==> src/rtl/fifo_arb_pkg.sv <==
// fifo_arb_pkg -- shared types and constants for the transmit FIFO arbiter.
//   arb_state_e : arbiter state (IDLE, GRANT0, GRANT1)
//   TAG_*       : two-bit word tags written above the payload in the FIFO
//   grant_state / grant_onehot : map a requester index to its state / grant vector
package fifo_arb_pkg;

    typedef enum logic [1:0] {
        IDLE   = 2'd0,
        GRANT0 = 2'd1,
        GRANT1 = 2'd2
    } arb_state_e;

    localparam logic [1:0] TAG_DATA = 2'b00;
    localparam logic [1:0] TAG_EOP  = 2'b01;
    localparam logic [1:0] TAG_EEP  = 2'b10;

    function automatic arb_state_e grant_state(input logic idx);
        return idx ? GRANT1 : GRANT0;
    endfunction

    function automatic logic [1:0] grant_onehot(input logic idx);
        return idx ? 2'b10 : 2'b01;
    endfunction

endpackage

==> src/rtl/fifo_tx_arbiter_if.sv <==
// fifo_tx_arbiter_if -- requester handshake plus FIFO write port of the arbiter.
//   req_valid/req_data/req_eop/req_ready : two requesters, requester n at [n*W +: W]
//   grant                                : one-hot current owner, 0 when idle
//   w_en/w_data/fill_level               : FIFO write strobe, {tag, payload}, occupancy
//   timeout_pulse                        : one-cycle pulse when a forced EEP is written
// Modports: slave = arbiter, master = requesters + FIFO (environment).
interface fifo_tx_arbiter_if #(
    parameter int G_DATA_WIDTH_BITS = 8,
    parameter int G_ADDR_WIDTH_BITS = 6
);
    logic [1:0]                     req_valid;
    logic [2*G_DATA_WIDTH_BITS-1:0] req_data;
    logic [1:0]                     req_eop;
    logic [1:0]                     req_ready;
    logic [1:0]                     grant;
    logic                           w_en;
    logic [G_DATA_WIDTH_BITS+1:0]   w_data;
    logic [G_ADDR_WIDTH_BITS:0]     fill_level;
    logic                           timeout_pulse;

    modport slave (
        input  req_valid, req_data, req_eop, fill_level,
        output req_ready, grant, w_en, w_data, timeout_pulse
    );

    modport master (
        output req_valid, req_data, req_eop, fill_level,
        input  req_ready, grant, w_en, w_data, timeout_pulse
    );
endinterface

==> src/rtl/fifo_arb_watchdog.sv <==
// fifo_arb_watchdog -- mid-packet stall counter for the transmit arbiter.
//   clk, rst   : clock, synchronous active-high reset
//   active_i   : a requester currently owns the FIFO
//   stall_i    : owner's req_valid is low this cycle
//   clear_i    : word accepted or packet closed this cycle
//   expired_o  : counter has reached G_TIMEOUT_CYCLES (held until cleared)
module fifo_arb_watchdog #(
    parameter int G_TIMEOUT_CYCLES = 255
) (
    input  logic clk,
    input  logic rst,
    input  logic active_i,
    input  logic stall_i,
    input  logic clear_i,
    output logic expired_o
);
    localparam int CW = (G_TIMEOUT_CYCLES < 1) ? 1 : $clog2(G_TIMEOUT_CYCLES + 1);

    logic [CW-1:0] cnt_q, cnt_d;

    assign expired_o = (cnt_q == CW'(G_TIMEOUT_CYCLES));

    // NOTE: every always_comb output gets a default first so no path can infer a latch.
    always_comb begin
        cnt_d = cnt_q;
        if (!active_i || clear_i) begin
            cnt_d = '0;
        end else if (stall_i && !expired_o) begin
            // Saturate at the limit; the arbiter closes the packet from there.
            cnt_d = cnt_q + 1'b1;
        end
    end

    // NOTE: sequential state uses non-blocking assignments only, so every flop samples pre-edge values.
    always_ff @(posedge clk) begin
        if (rst) begin
            cnt_q <= '0;
        end else begin
            cnt_q <= cnt_d;
        end
    end
endmodule

==> src/rtl/fifo_tx_arbiter.sv <==
// fifo_tx_arbiter -- packet-granular round-robin arbiter sharing one transmit
// FIFO between two requesters ahead of the link encoder.
//   clk, rst : clock, synchronous active-high reset
//   bus      : fifo_tx_arbiter_if.slave (requester handshake, FIFO write port,
//              fill level, grant, timeout pulse)
// Build option: define FIFO_ARB_TIMEOUT_EN to close a stalled packet with an
// EEP word after G_TIMEOUT_CYCLES idle cycles; otherwise the grant is held.
module fifo_tx_arbiter
    import fifo_arb_pkg::*;
#(
    parameter int G_DATA_WIDTH_BITS = 8,
    parameter int G_ADDR_WIDTH_BITS = 6,
    parameter int G_TIMEOUT_CYCLES  = 255
) (
    input  logic               clk,
    input  logic               rst,
    fifo_tx_arbiter_if.slave   bus
);
    localparam int W     = G_DATA_WIDTH_BITS;
    localparam int DEPTH = 2 ** G_ADDR_WIDTH_BITS;

    arb_state_e   state_q;
    logic         last_served_q;
    logic [1:0]   grant_q;

    logic         granted;
    logic         owner;
    logic         full;
    logic         valid_n;
    logic         eop_n;
    logic [W-1:0] data_n;
    logic         accept;
    logic         eep_write;
    logic         pkt_done;
    logic         expired;

    assign granted = (state_q != IDLE);
    assign owner   = (state_q == GRANT1);
    // fill_level is exact: w_en is combinational, so nothing is in flight.
    assign full    = (bus.fill_level == (G_ADDR_WIDTH_BITS + 1)'(DEPTH));
    assign valid_n = owner ? bus.req_valid[1] : bus.req_valid[0];
    assign eop_n   = owner ? bus.req_eop[1]   : bus.req_eop[0];
    assign data_n  = owner ? bus.req_data[2*W-1 -: W] : bus.req_data[W-1:0];

    // Write path: combinational so the FIFO and the requester see the same edge.
    always_comb begin
        bus.req_ready = 2'b00;
        bus.w_en      = 1'b0;
        bus.w_data    = '0;
        accept        = 1'b0;
        eep_write     = 1'b0;
        if (!rst && granted) begin
            if (expired) begin
                // Stalled packet: terminate it with EEP once there is room.
                if (!full) begin
                    bus.w_en   = 1'b1;
                    bus.w_data = {TAG_EEP, {W{1'b0}}};
                    eep_write  = 1'b1;
                end
            end else begin
                bus.req_ready = owner ? {!full, 1'b0} : {1'b0, !full};
                accept        = valid_n && !full;
                if (accept) begin
                    bus.w_en   = 1'b1;
                    bus.w_data = {eop_n ? TAG_EOP : TAG_DATA, data_n};
                end
            end
        end
    end

    assign pkt_done          = (accept && eop_n) || eep_write;
    assign bus.grant         = grant_q;
    assign bus.timeout_pulse = eep_write;

`ifdef FIFO_ARB_TIMEOUT_EN
    fifo_arb_watchdog #(
        .G_TIMEOUT_CYCLES (G_TIMEOUT_CYCLES)
    ) u_watchdog (
        .clk       (clk),
        .rst       (rst),
        .active_i  (granted),
        .stall_i   (!valid_n),
        .clear_i   (accept || eep_write),
        .expired_o (expired)
    );
`else
    assign expired = 1'b0;
`endif

    // Arbiter FSM; grant is registered alongside the state.
    always_ff @(posedge clk) begin
        if (rst) begin
            state_q       <= IDLE;
            last_served_q <= 1'b1;
            grant_q       <= 2'b00;
        end else begin
            case (state_q)
                IDLE: begin
                    if (&bus.req_valid) begin
                        // Both waiting: the one not served last goes first.
                        state_q <= grant_state(!last_served_q);
                        grant_q <= grant_onehot(!last_served_q);
                    end else if (bus.req_valid[0]) begin
                        state_q <= GRANT0;
                        grant_q <= 2'b01;
                    end else if (bus.req_valid[1]) begin
                        state_q <= GRANT1;
                        grant_q <= 2'b10;
                    end
                end
                default: begin
                    // Grant is held through valid gaps and full stalls until
                    // the packet is closed by EOP or a forced EEP.
                    if (pkt_done) begin
                        state_q       <= IDLE;
                        grant_q       <= 2'b00;
                        last_served_q <= owner;
                    end
                end
            endcase
        end
    end
endmodule

==> src/flat_wrapper.sv <==
// flat-port wrapper written by rule: the top's interface ports become plain ports
module fifo_tx_arbiter_flat import fifo_arb_pkg::*;
#(
    parameter int G_DATA_WIDTH_BITS = 8,
    parameter int G_ADDR_WIDTH_BITS = 6,
    parameter int G_TIMEOUT_CYCLES  = 255
)
  (clk, rst, bus_req_valid, bus_req_data, bus_req_eop, bus_fill_level, bus_req_ready, bus_grant, bus_w_en, bus_w_data, bus_timeout_pulse);
  fifo_tx_arbiter_if #(.G_DATA_WIDTH_BITS(G_DATA_WIDTH_BITS), .G_ADDR_WIDTH_BITS(G_ADDR_WIDTH_BITS)) bus_i ();
  input  logic clk;
  input  logic rst;
  input wire logic [$bits(bus_i.req_valid)-1:0] bus_req_valid;
  input wire logic [$bits(bus_i.req_data)-1:0] bus_req_data;
  input wire logic [$bits(bus_i.req_eop)-1:0] bus_req_eop;
  input wire logic [$bits(bus_i.fill_level)-1:0] bus_fill_level;
  output wire logic [$bits(bus_i.req_ready)-1:0] bus_req_ready;
  output wire logic [$bits(bus_i.grant)-1:0] bus_grant;
  output wire logic [$bits(bus_i.w_en)-1:0] bus_w_en;
  output wire logic [$bits(bus_i.w_data)-1:0] bus_w_data;
  output wire logic [$bits(bus_i.timeout_pulse)-1:0] bus_timeout_pulse;
  assign bus_i.req_valid = bus_req_valid;
  assign bus_i.req_data = bus_req_data;
  assign bus_i.req_eop = bus_req_eop;
  assign bus_i.fill_level = bus_fill_level;
  assign bus_req_ready = bus_i.req_ready;
  assign bus_grant = bus_i.grant;
  assign bus_w_en = bus_i.w_en;
  assign bus_w_data = bus_i.w_data;
  assign bus_timeout_pulse = bus_i.timeout_pulse;
  fifo_tx_arbiter #(.G_DATA_WIDTH_BITS(G_DATA_WIDTH_BITS), .G_ADDR_WIDTH_BITS(G_ADDR_WIDTH_BITS), .G_TIMEOUT_CYCLES(G_TIMEOUT_CYCLES)) u_core (.clk(clk), .rst(rst), .bus(bus_i));
endmodule
==> config.mk <==
export PLATFORM = ihp-sg13g2
export DESIGN_NAME = fifo_tx_arbiter_flat
export DESIGN_NICKNAME = d
export VERILOG_FILES = /design/src/rtl/fifo_arb_pkg.sv /design/src/rtl/fifo_tx_arbiter_if.sv /design/src/rtl/fifo_arb_watchdog.sv /design/src/rtl/fifo_tx_arbiter.sv /design/src/flat_wrapper.sv
export SDC_FILE = /design/constraint.sdc
export NUM_CORES = 1
export LEC_CHECK = 0
export ABC_AREA = 1
export ABC_CLOCK_PERIOD_IN_PS = 900
export BUFFER_PORTS_ARGS = -buffer_cell sg13g2_buf_2
export CAP_MARGIN = 30
export CORE_AREA = 20 20 83 86
export DETAILED_ROUTE_END_ITERATION = 16
export DIE_AREA = 0 0 103 106
export GPL_TIMING_DRIVEN = 0
export SLEW_MARGIN = 15
export SYNTH_ARGS = -nofsm -noshare
export SYNTH_HDL_FRONTEND = slang
export SYNTH_SLANG_ARGS = --single-unit
==> constraint.sdc <==
create_clock -name clk -period 0.9 [get_ports clk]
set_input_delay 0.045 -clock clk [delete_from_list [all_inputs] [get_ports clk]]
set_output_delay 0.045 -clock clk [all_outputs]
set_load 0.01 [all_outputs]
==> impl_metrics.yaml, run 1 <==
clock_network:
  tritoncts: "done"
  path_clk_slew_ns: 0.03
  h-tree-depth: 1
  cts_hold_buffers: 0
  clock-root-buffer: "sg13g2_buf_2"
  cts.sinks: 3
  worstSkewPairLatency_ns: 0.14
  clock_buffer_count_from_cts: 3
  cts-root-to-sink-buffers: 2
detailed_routing:
  detail_route.wl_per_cell_um: 22.03
  drt-initial-drc-count: 29
  drt_first_pass_iters: 3
  vias: 617
  route.detailed.drc: 0
  via_per_inst: 4.537
  routed_wirelength_mm: 2.996
  final_antenna_net_count: 0
worst_setup_path:
  path_common_cell: "sg13g2_buf_8"
  timing_worst_setup_path_type: "reg -> out"
  worstPathCellList: "inv_4 -> nand2_2 -> buf_8 -> buf_16 -> nor2_2 -> nand3_1 -> nand2_2 -> buf_1 -> buf_8 -> buf_8"
  timing.critical_path.fanout_max: 3
  critPathSlowestCell: "sg13g2_dfrbpq_2"
  critical_path.n_buffers_inverters: 6
  startpoint_type: "flip-flop"
  critPathCaptureType: "primary output"
  biggest_cell_delay_along_the_critical_path_ns: 0.19
  arrival_ns: 1.05
  cpLargestDelayFamily: "buffers and inverters"
  cp.depth: 10
  worst-r2r-cell-count: 11
  timing.critical_path.required_ns: 0.85
grt:
  via_count_of_the_first_global_routing_pass: 627
  grt_antenna_before_repair: 0
  groute.usage.overall_pct: 3.747
  overflow: 0
  grt_start_max_net_pins: 9
  grt_first_pass_wirelength_mm: 4.298
timing:
  setup_tns_ns: -2.240
  maxClockFrequency_ghz: 0.9133
  finalMaxSlewViolations: 0
  timing.max_slew.rel_slack_pct: 92.89
  rsz0062_at_grt: "yes"
  final_critical_period_ns: 1.095
  hold_viol_final: 0
  hold-worst-slack_ns: 0.05714
  clock_skew_ns: 0.005022
  finalCritPeriodShare_pct: 121.7
  drv_fanout: 0
  post-route-worst-setup-slack_ns: -0.1950
  max_slew.worst_pin.slew_ns: 0.1782
  finalSetupViolCount: 13
hold_path:
  worstHoldPathCells: 2
  hold_class: "in -> reg"
pwr:
  power-per-cell-area_nw_per_um2: 495.7
  power_leakage_nw: 157.3
  power_mw: 0.6836
  irDropWorstVdd_mv: 3.552
final_layout:
  drive_above_1_share_pct: 49.26
  layoutNonFillerInstCount: 136
  antenna-diode-count: 0
  nNetsFinal: 166
  layout.cells.most_common_list: "45 x sg13g2_buf_2, 24 x sg13g2_nand2_1, 11 x sg13g2_inv_1, 11 x sg13g2_buf_1, 8 x sg13g2_a21oi_2"
  synthesis_to_finish_area_growth_pct: 90.00
  mostFrequentLayoutCell: "sg13g2_buf_2"
  finish.instance_area_um2: 1379
placed_design:
  port-buffer-count: 42
  place_hpwl_mm: 2.474
  placed_cells_incl_taps: 122
  detailed_place.area_um2: 1147
  finalWeightedCongestion: 0.5738
yosys:
  post_synth_inst_count: 75
  post_synth.cell_area_avg_um2: 9.677
  synth.lib_cells_used.distinct: 20
  synth_mux_area_share_pct: 0
  synth_largest_area_cell: "sg13g2_nand2_1"
  synth_simple_gate_area_share_pct: 45.75
  synth_compound_gate_area_share_pct: 17.00
  combinational_family_with_the_most_area_after_synthesis: "simple AND/OR/NAND/NOR gates"
  synth.ff_latch_count: 3
  synthXorXnorAreaFrac_pct: 0
  netlist_top_cells_area: "sg13g2_nand2_1 24%, sg13g2_dfrbpq_1 20%, sg13g2_a21oi_1 13%, sg13g2_inv_1 7.5%, sg13g2_nand2_2 6.0%"
  syn_warnings: 1
  synth.cell_area_um2: 725.8
  yosysSeqAreaShare_pct: 20.25
  netlist.area_leader.share_pct: 24.00
floorplan:
  chipHeight_um: 106
  taps: 0
  core.rowCount: 16
  floorplan.initialDensity_pct: 19.23
  die_x_um: 103
  boundaryPins: 45
  core_area_um2: 3774
  floorplan.die_area_um2: 10920
outcome:
  failing_checks: "negative setup slack"
  status: "complete, but fails checks"
job:
  drv_cap: 0
==> cell families (layout without fill, tap and decap cells) <==
kind of cell / after synthesis / count (layout)
buf+inv: 16 / 74
other cells: 2 / 5
simple gates: 41 / 41
flops: 3 / 3
compound gates: 13 / 13
==> area by class of cell <==
type                            count  area (µm²)
Buffer                              3       38.10
Clock buffer                        3       27.22
Clock inverter                      1       5.443
Fill cell                         272        2395
Inverter                           13       83.46
Multi-Input combinational cell     54       499.0
Sequential cell                     3       150.6
Tie cell                            5       36.29
Timing Repair Buffer               54       538.9
==> where the power goes <==
part / internal (mW) / switching, mW / total, mW
Clock: 0.0683 / 0.0433 / 0.112
Sequential: 0.201 / 0.00827 / 0.209
Combinational: 0.187 / 0.176 / 0.362
Total: 0.456 / 0.228 / 0.684
==> worst paths after layout <==
check	from	endpoint	slack (ns)
setup / recovery	u_core.state_q[0]	bus_w_en	-0.19
hold reg to reg	u_core.last_served_q	u_core.last_served_q	0.33
setup reg to reg	u_core.state_q[0]	u_core.state_q[0]	-0.16
hold / removal	rst	u_core.state_q[0]	0.06
==> registers in the layout (all words and copies together), names as in the netlist <==
signal / count
u_core.state_q: 2
u_core.last_served_q: 1
==> repair_timing <==
item                                    in CTS  in global routing
endpoints found under the setup margin      14                 14
pin swaps                                    2                  2
setup buffers                                8                  2
gates resized for setup                     12                  6
==> per-stage QoR <==
| step | worst slack, ns | util, % |
|---|---|---|
| after global routing | -0.2787 | 36.54 |
| after CTS | -0.1903 | 34.90 |
| after global placement | -0.06678 | 30.00 |
| after floorplan | -0.02263 | - |
| final | -0.1950 | 36.54 |
| after detailed placement | -0.2667 | 30.38 |
==> synthesized netlist by cell type, drive strengths merged <==
library cell,n
a21o,1
a21oi,10
a22oi,1
buf,3
dfrbpq,3
inv,13
nand2,28
nand2b,1
nand3,4
nor2,4
nor2b,3
nor3,1
o21ai,1
tiehi,1
tielo,1
==> routing by layer <==
| metal | global-route usage [%] | vias up | routed length, µm |
|---|---|---|---|
| Metal2 | 9.517 | 269 | 1615 |
| Metal4 | 0 | 0 | 4 |
| Metal5 | 0 | - | 0 |
| Metal1 | - | 346 | - |
| Metal3 | 5.991 | 2 | 1376 |
Note: power is estimated with default switching activity, not from simulation.
==> run 2, diff against run 1 <==
--- a/config.mk
+++ b/config.mk
@@ -7,11 +7,11 @@
 export LEC_CHECK = 0
 export ABC_AREA = 1
 export ABC_CLOCK_PERIOD_IN_PS = 900
-export BUFFER_PORTS_ARGS = -buffer_cell sg13g2_buf_2
 export CAP_MARGIN = 30
 export CORE_AREA = 20 20 83 86
 export DETAILED_ROUTE_END_ITERATION = 16
 export DIE_AREA = 0 0 103 106
+export DONT_BUFFER_PORTS = 1
 export GPL_TIMING_DRIVEN = 0
 export SLEW_MARGIN = 15
 export SYNTH_ARGS = -nofsm -noshare
==> constraint.sdc (replaced) <==
create_clock -name clk -period 0.9 [get_ports clk]
set_input_delay 0.09 -clock clk [delete_from_list [all_inputs] [get_ports clk]]
set_output_delay 0.09 -clock clk [all_outputs]
set_load 0.01 [all_outputs]
==> impl_metrics.yaml, run 2 (same netlist as run 1, synthesis figures left out) <==
final_layout:
  multi_input_area_um2: 502.6
  drive_above_1_share_pct: 29.67
  fillers: 284
  largest_reg_flops: 2
  finish.instance_area_um2: 961.6
  antenna-diode-count: 0
  synthesis_to_finish_area_growth_pct: 32.50
  sequential_cell_area_um2: 150.6
  largest_registers: "u_core.state_q x2, u_core.last_served_q x1"
  layout.cells.most_common_list: "24 x sg13g2_nand2_1, 10 x sg13g2_inv_1, 8 x sg13g2_a21oi_2"
  nNetsFinal: 121
  mostFrequentLayoutCell: "sg13g2_nand2_1"
  largest-register: "u_core.state_q"
timing:
  hold_viol_final: 0
  post-route-worst-setup-slack_ns: -0.2541
  finalCritPeriodShare_pct: 128.2
  maxClockFrequency_ghz: 0.8665
  finalSetupViolCount: 14
  timing.max_slew.rel_slack_pct: 93.56
  max_slew.worst_pin.slew_ns: 0.1616
  rsz0062_at_grt: "yes"
  finalMaxSlewViolations: 0
  final_critical_period_ns: 1.154
  drv_fanout: 0
  clock_skew_ns: 0.006503
placed_design:
  place_hpwl_mm: 2.198
  dp_slack_ns: -0.3373
  port-buffer-count: 0
  finalWeightedCongestion: 0.5915
  detailed_place.area_um2: 765.7
detailed_routing:
  vias: 444
  final_antenna_net_count: 0
  via_per_inst: 4.879
  route.detailed.drc: 0
  drt-initial-drc-count: 27
  routed_wirelength_mm: 2.634
  drt_first_pass_iters: 2
  detail_route.wl_per_cell_um: 28.95
worst_setup_path:
  arrival_ns: 1.18
  timing.critical_path.required_ns: 0.92
  startpoint_type: "flip-flop"
  timing.critical_path.fanout_max: 5
  critPathCaptureType: "flip-flop"
  timing_worst_setup_path_type: "reg -> reg"
clock_network:
  path_clk_slew_ns: 0.03
  clock-root-buffer: "sg13g2_buf_2"
  h-tree-depth: 1
  clock_buffer_count_from_cts: 3
  tritoncts: "done"
  cts-root-to-sink-buffers: 2
  worstSkewPairLatency_ns: 0.14
  cts.sinks: 3
floorplan:
  die_x_um: 103
  chipHeight_um: 106
  taps: 0
  boundaryPins: 45
  floorplan.die_area_um2: 10920
  core_area_um2: 3774
  core.rowCount: 16
  floorplan.initialDensity_pct: 19.23
grt:
  grt_start_max_net_pins: 9
  groute.usage.overall_pct: 3.468
  grt_first_pass_wirelength_mm: 3.909
  via_count_of_the_first_global_routing_pass: 481
  overflow: 0
  grt_antenna_before_repair: 0
outcome:
  failing_checks: "negative setup slack"
  status: "complete, but fails checks"
hold_path:
  hold_class: "in -> reg"
pwr:
  power_leakage_nw: 176.8
  power-per-cell-area_nw_per_um2: 620.1
  irDropWorstVdd_mv: 2.784
  power_mw: 0.5963
job:
  drv_cap: 0
run 2: cell types whose count changed in the layout (fill, tap and decap cells not counted):
cell and change:
sg13g2_dlygate4sd3_1 +1, sg13g2_buf_2 -40, sg13g2_nor2b_1 -1, sg13g2_inv_1 -1, sg13g2_nor2b_2 +1, sg13g2_buf_1 -4, sg13g2_inv_2 +1, sg13g2_buf_8 -2
run 2: repair_timing:
| item | in CTS | in global routing |
|---|---|---|
| hold endpoints to repair | 1 | 0 |
| setup endpoints to repair | 14 | 15 |
| gates resized for setup | 15 | 2 |
| hold buffers | 1 | 0 |
| pin swaps | 2 | 3 |
| setup buffers | 6 | 2 |
run 2: final cells by class:
| type | instances | area share (%) |
|---|---|---|
| tie | 5 | 3.774 |
| clock inverter | 1 | 0.5660 |
| multi-input combinational | 54 | 52.26 |
| sequential | 3 | 15.66 |
| buffer | 3 | 3.962 |
| inverter | 13 | 8.868 |
| timing repair buffer | 9 | 12.08 |
| clock buffer | 3 | 2.830 |
run 2: per-layer routing:
layer / wire (µm) / up-vias / part of all wire, % / GRT usage, %
Metal1: - / 256 / - / -
Metal2: 1403 / 186 / 53 / 8.874
Metal3: 1221 / 2 / 46 / 5.497
Metal4: 10 / 0 / 0.38 / 0
Metal5: 0 / - / 0 / 0
run 2: power breakdown:
part	switching, mW	total (mW)	internal [mW]
Sequential	0.0184	0.220	0.201
Clock	0.0475	0.116	0.0684
Combinational	0.140	0.261	0.120
Total	0.206	0.596	0.390
run 2: final timing paths:
path | startpoint | to | slack, ns | depth (start not counted)
min reg2reg | u_core.last_served_q | u_core.last_served_q | 0.34 | 2
min | rst | u_core.last_served_q | 0.06 | 2
max reg2reg | u_core.state_q[0] | u_core.state_q[1] | -0.25 | 11
max | u_core.state_q[0] | u_core.state_q[1] | -0.25 | 11
run 2: through the flow:
| step | hold WS [ns] | setup TNS (ns) | cells | util (%) |
|---|---|---|---|---|
| floorplan | 0.1427 | -0.02524 | 78 | - |
| global placement | 0.1451 | -0.8670 | 78 | 19.90 |
| detailed placement | 0.1505 | -3.313 | 80 | 20.29 |
| CTS | 0.05906 | -3.385 | 91 | 25.38 |
| global route | 0.06795 | -4.584 | 91 | 25.48 |
| finish | 0.06271 | -3.075 | 91 | 25.48 |
run 2: worst max-delay path, cell delays in order (launching register included):
cell,delay [ns]
sg13g2_dfrbpq_2,0.22
sg13g2_inv_4,0.03
sg13g2_nand2_2,0.06
sg13g2_buf_8,0.09
sg13g2_buf_16,0.07
sg13g2_nor2_2,0.06
sg13g2_nand3_1,0.10
sg13g2_nand2_2,0.10
sg13g2_nand2_2,0.11
sg13g2_nand2_1,0.06
sg13g2_nand2_1,0.05
sg13g2_nor2b_1,0.07
==> run 3, diff against run 2 <==
--- a/config.mk
+++ b/config.mk
@@ -5,7 +5,6 @@
 export SDC_FILE = /design/constraint.sdc
 export NUM_CORES = 1
 export LEC_CHECK = 0
-export ABC_AREA = 1
 export ABC_CLOCK_PERIOD_IN_PS = 900
 export CAP_MARGIN = 30
 export CORE_AREA = 20 20 83 86
@@ -17,3 +16,4 @@
 export SYNTH_ARGS = -nofsm -noshare
 export SYNTH_HDL_FRONTEND = slang
 export SYNTH_SLANG_ARGS = --single-unit
+export TNS_END_PERCENT = 20
==> impl_metrics.yaml, run 3 <==
outcome:
  status: "complete, but fails checks"
  failing_checks: "negative setup slack"
floorplan:
  core.rowCount: 16
  core_area_um2: 3774
  floorplan.die_area_um2: 10920
  chipHeight_um: 106
  taps: 0
  die_x_um: 103
  boundaryPins: 45
  floorplan.initialDensity_pct: 19.37
yosys:
  yosysSeqAreaShare_pct: 20.10
  yosys.cell_count.top_type: "sg13g2_and2_1"
  postSynth.topFlopCell: "sg13g2_dfrbpq_1"
  post_synth.cell_area_avg_um2: 12.83
  synth.lib_cells_used.distinct: 25
  synth.ff_latch_count: 3
  synth_common_cells: "9 x sg13g2_and2_1, 8 x sg13g2_mux2_1, 5 x sg13g2_a21oi_1, 4 x sg13g2_inv_1, 4 x sg13g2_nand2_1"
  post_synth_inst_count: 57
  synth.cell_area_um2: 731.2
  netlist_top_cells_area: "sg13g2_dfrbpq_1 20%, sg13g2_mux2_1 20%, sg13g2_and2_1 11%, sg13g2_a21oi_1 6.2%, sg13g2_nand2_1 4.0%"
  syn_warnings: 1
  netlist.area_leader.share_pct: 20.10
  synth_largest_area_cell: "sg13g2_dfrbpq_1"
pwr:
  power_leakage_nw: 184.1
  irDropWorstVdd_mv: 2.619
  power-per-cell-area_nw_per_um2: 498.6
  power_mw: 0.4333
job:
  drv_cap: 0
final_layout:
  final_core_utilization_pct: 23.03
  nNetsFinal: 98
  finish.instance_area_um2: 869.1
  fillers: 274
  antenna-diode-count: 0
  largest_reg_flops: 2
  layoutNonFillerInstCount: 68
  largest-register: "u_core.state_q"
  mostFrequentLayoutCell: "sg13g2_and2_2"
  layout.cells.most_common_list: "9 x sg13g2_and2_2, 8 x sg13g2_mux2_1, 5 x sg13g2_inv_1, 5 x sg13g2_buf_2"
  drive_above_1_share_pct: 35.29
  synthesis_to_finish_area_growth_pct: 18.86
  largest_registers: "u_core.state_q x2, u_core.last_served_q x1"
grt:
  grt_start_max_net_pins: 9
  via_count_of_the_first_global_routing_pass: 410
  grt_antenna_before_repair: 0
  grt_first_pass_wirelength_mm: 3.189
  groute.usage.overall_pct: 2.928
  overflow: 0
timing:
  timing.max_slew.rel_slack_pct: 86.92
  rsz0062_at_grt: "yes"
  finalMaxSlewViolations: 0
  final_critical_period_ns: 1.041
  hold_viol_final: 0
  drv_fanout: 0
  clock_skew_ns: 0.0007463
  finalCritPeriodShare_pct: 115.7
  max_slew.worst_pin.slew_ns: 0.3280
  setup_tns_ns: -1.172
  finalSetupViolCount: 10
  maxClockFrequency_ghz: 0.9606
  hold-worst-slack_ns: 0.01750
  post-route-worst-setup-slack_ns: -0.1410
worst_setup_path:
  timing.critical_path.fanout_max: 8
  critPathCaptureType: "primary output"
  arrival_ns: 0.95
  timing.rr.start: "u_core.state_q[0]"
  critPathLaunch: "u_core.state_q[0]"
  startpoint_type: "flip-flop"
  timing_worst_setup_path_type: "reg -> out"
  worst-r2r-cell-count: 6
  timing.critical_path.required_ns: 0.81
placed_design:
  dp_slack_ns: -0.2613
  finalWeightedCongestion: 0.6108
  port-buffer-count: 0
  detailed_place.area_um2: 767.5
  placed_cells_incl_taps: 62
  place_hpwl_mm: 2.044
detailed_routing:
  detail_route.wl_per_cell_um: 34.60
  vias: 410
  final_antenna_net_count: 0
  drt_first_pass_iters: 4
  drt-initial-drc-count: 19
  routed_wirelength_mm: 2.353
  via_per_inst: 6.029
  route.detailed.drc: 0
clock_network:
  cts.sinks: 3
  clock-root-buffer: "sg13g2_buf_2"
  path_clk_slew_ns: 0.03
  worstSkewPairLatency_ns: 0.13
  tritoncts: "done"
  h-tree-depth: 1
  cts_hold_buffers: 0
  clock_buffer_count_from_cts: 3
  cts-root-to-sink-buffers: 2
hold_path:
  worstHoldPathCells: 1
  hold_class: "in -> reg"
  min_from: "rst"
==> run 3: cell types whose count changed in the layout (fill, tap and decap cells not counted), moves of 3 or more <==
cell / delta
sg13g2_and2_2: +9
sg13g2_inv_1: -5
sg13g2_nand2_1: -21
sg13g2_buf_1: -3
sg13g2_nor2_1: -3
sg13g2_a21oi_2: -7
sg13g2_nand2_2: -3
sg13g2_mux2_1: +8
==> run 3: per-layer routing <==
| metal | vias up | track usage, % | routed length (µm) |
|---|---|---|---|
| Metal5 | - | 0 | 0 |
| Metal4 | 0 | 0 | 26 |
| Metal3 | 7 | 3.752 | 790 |
| Metal2 | 188 | 8.736 | 1537 |
| Metal1 | 215 | - | - |
==> run 3: repair_timing <==
action	4_1_cts	5_1_grt
setup buffers	1	1
setup endpoints to repair	12	12
pin swaps	1	2
resized for setup	17	1
==> run 3: final cells by class <==
type,count,area (µm²),share of cell area [%]
clock inverter,1,5.443,0.6263
timing repair buffer,4,47.17,5.428
multi-input combinational,45,557.0,64.09
buffer,3,23.59,2.714
tie,5,36.29,4.175
clock buffer,3,27.22,3.132
sequential,3,150.6,17.33
inverter,4,21.77,2.505
==> run 3: worst max-delay path, cell delays in order, from the launching register on <==
cell and delay (ns):
sg13g2_dfrbpq_2 0.23, sg13g2_nor2b_2 0.07, sg13g2_a22oi_1 0.08, sg13g2_nor3_2 0.16, sg13g2_buf_2 0.16, sg13g2_and2_2 0.13
==> run 3: cell families (layout without fill, tap and decap cells) <==
kind of cell    after synthesis  after routing  share of synthesized area, %
other cells                   2              5                         1.985
simple gates                 27             27                         37.72
mux                           8              8                         19.85
compound gates               10             10                         14.14
flops                         3              3                         20.10
buf+inv                       7             15                         6.204
==> run 3: path summary, 6_finish.rpt <==
| path | end | slack (ns) |
|---|---|---|
| worst min-delay path | u_core.state_q[0] | 0.02 |
| worst min register to register | u_core.last_served_q | 0.38 |
| worst max register to register | u_core.state_q[0] | -0.03 |
| worst max-delay path | bus_w_data[4] | -0.14 |
==> run 3: power breakdown <==
group,internal (mW),total [mW],switching [mW]
clock,0.0682,0.108,0.0397
sequential,0.190,0.205,0.0144
combinational,0.0660,0.121,0.0545
total,0.325,0.433,0.109
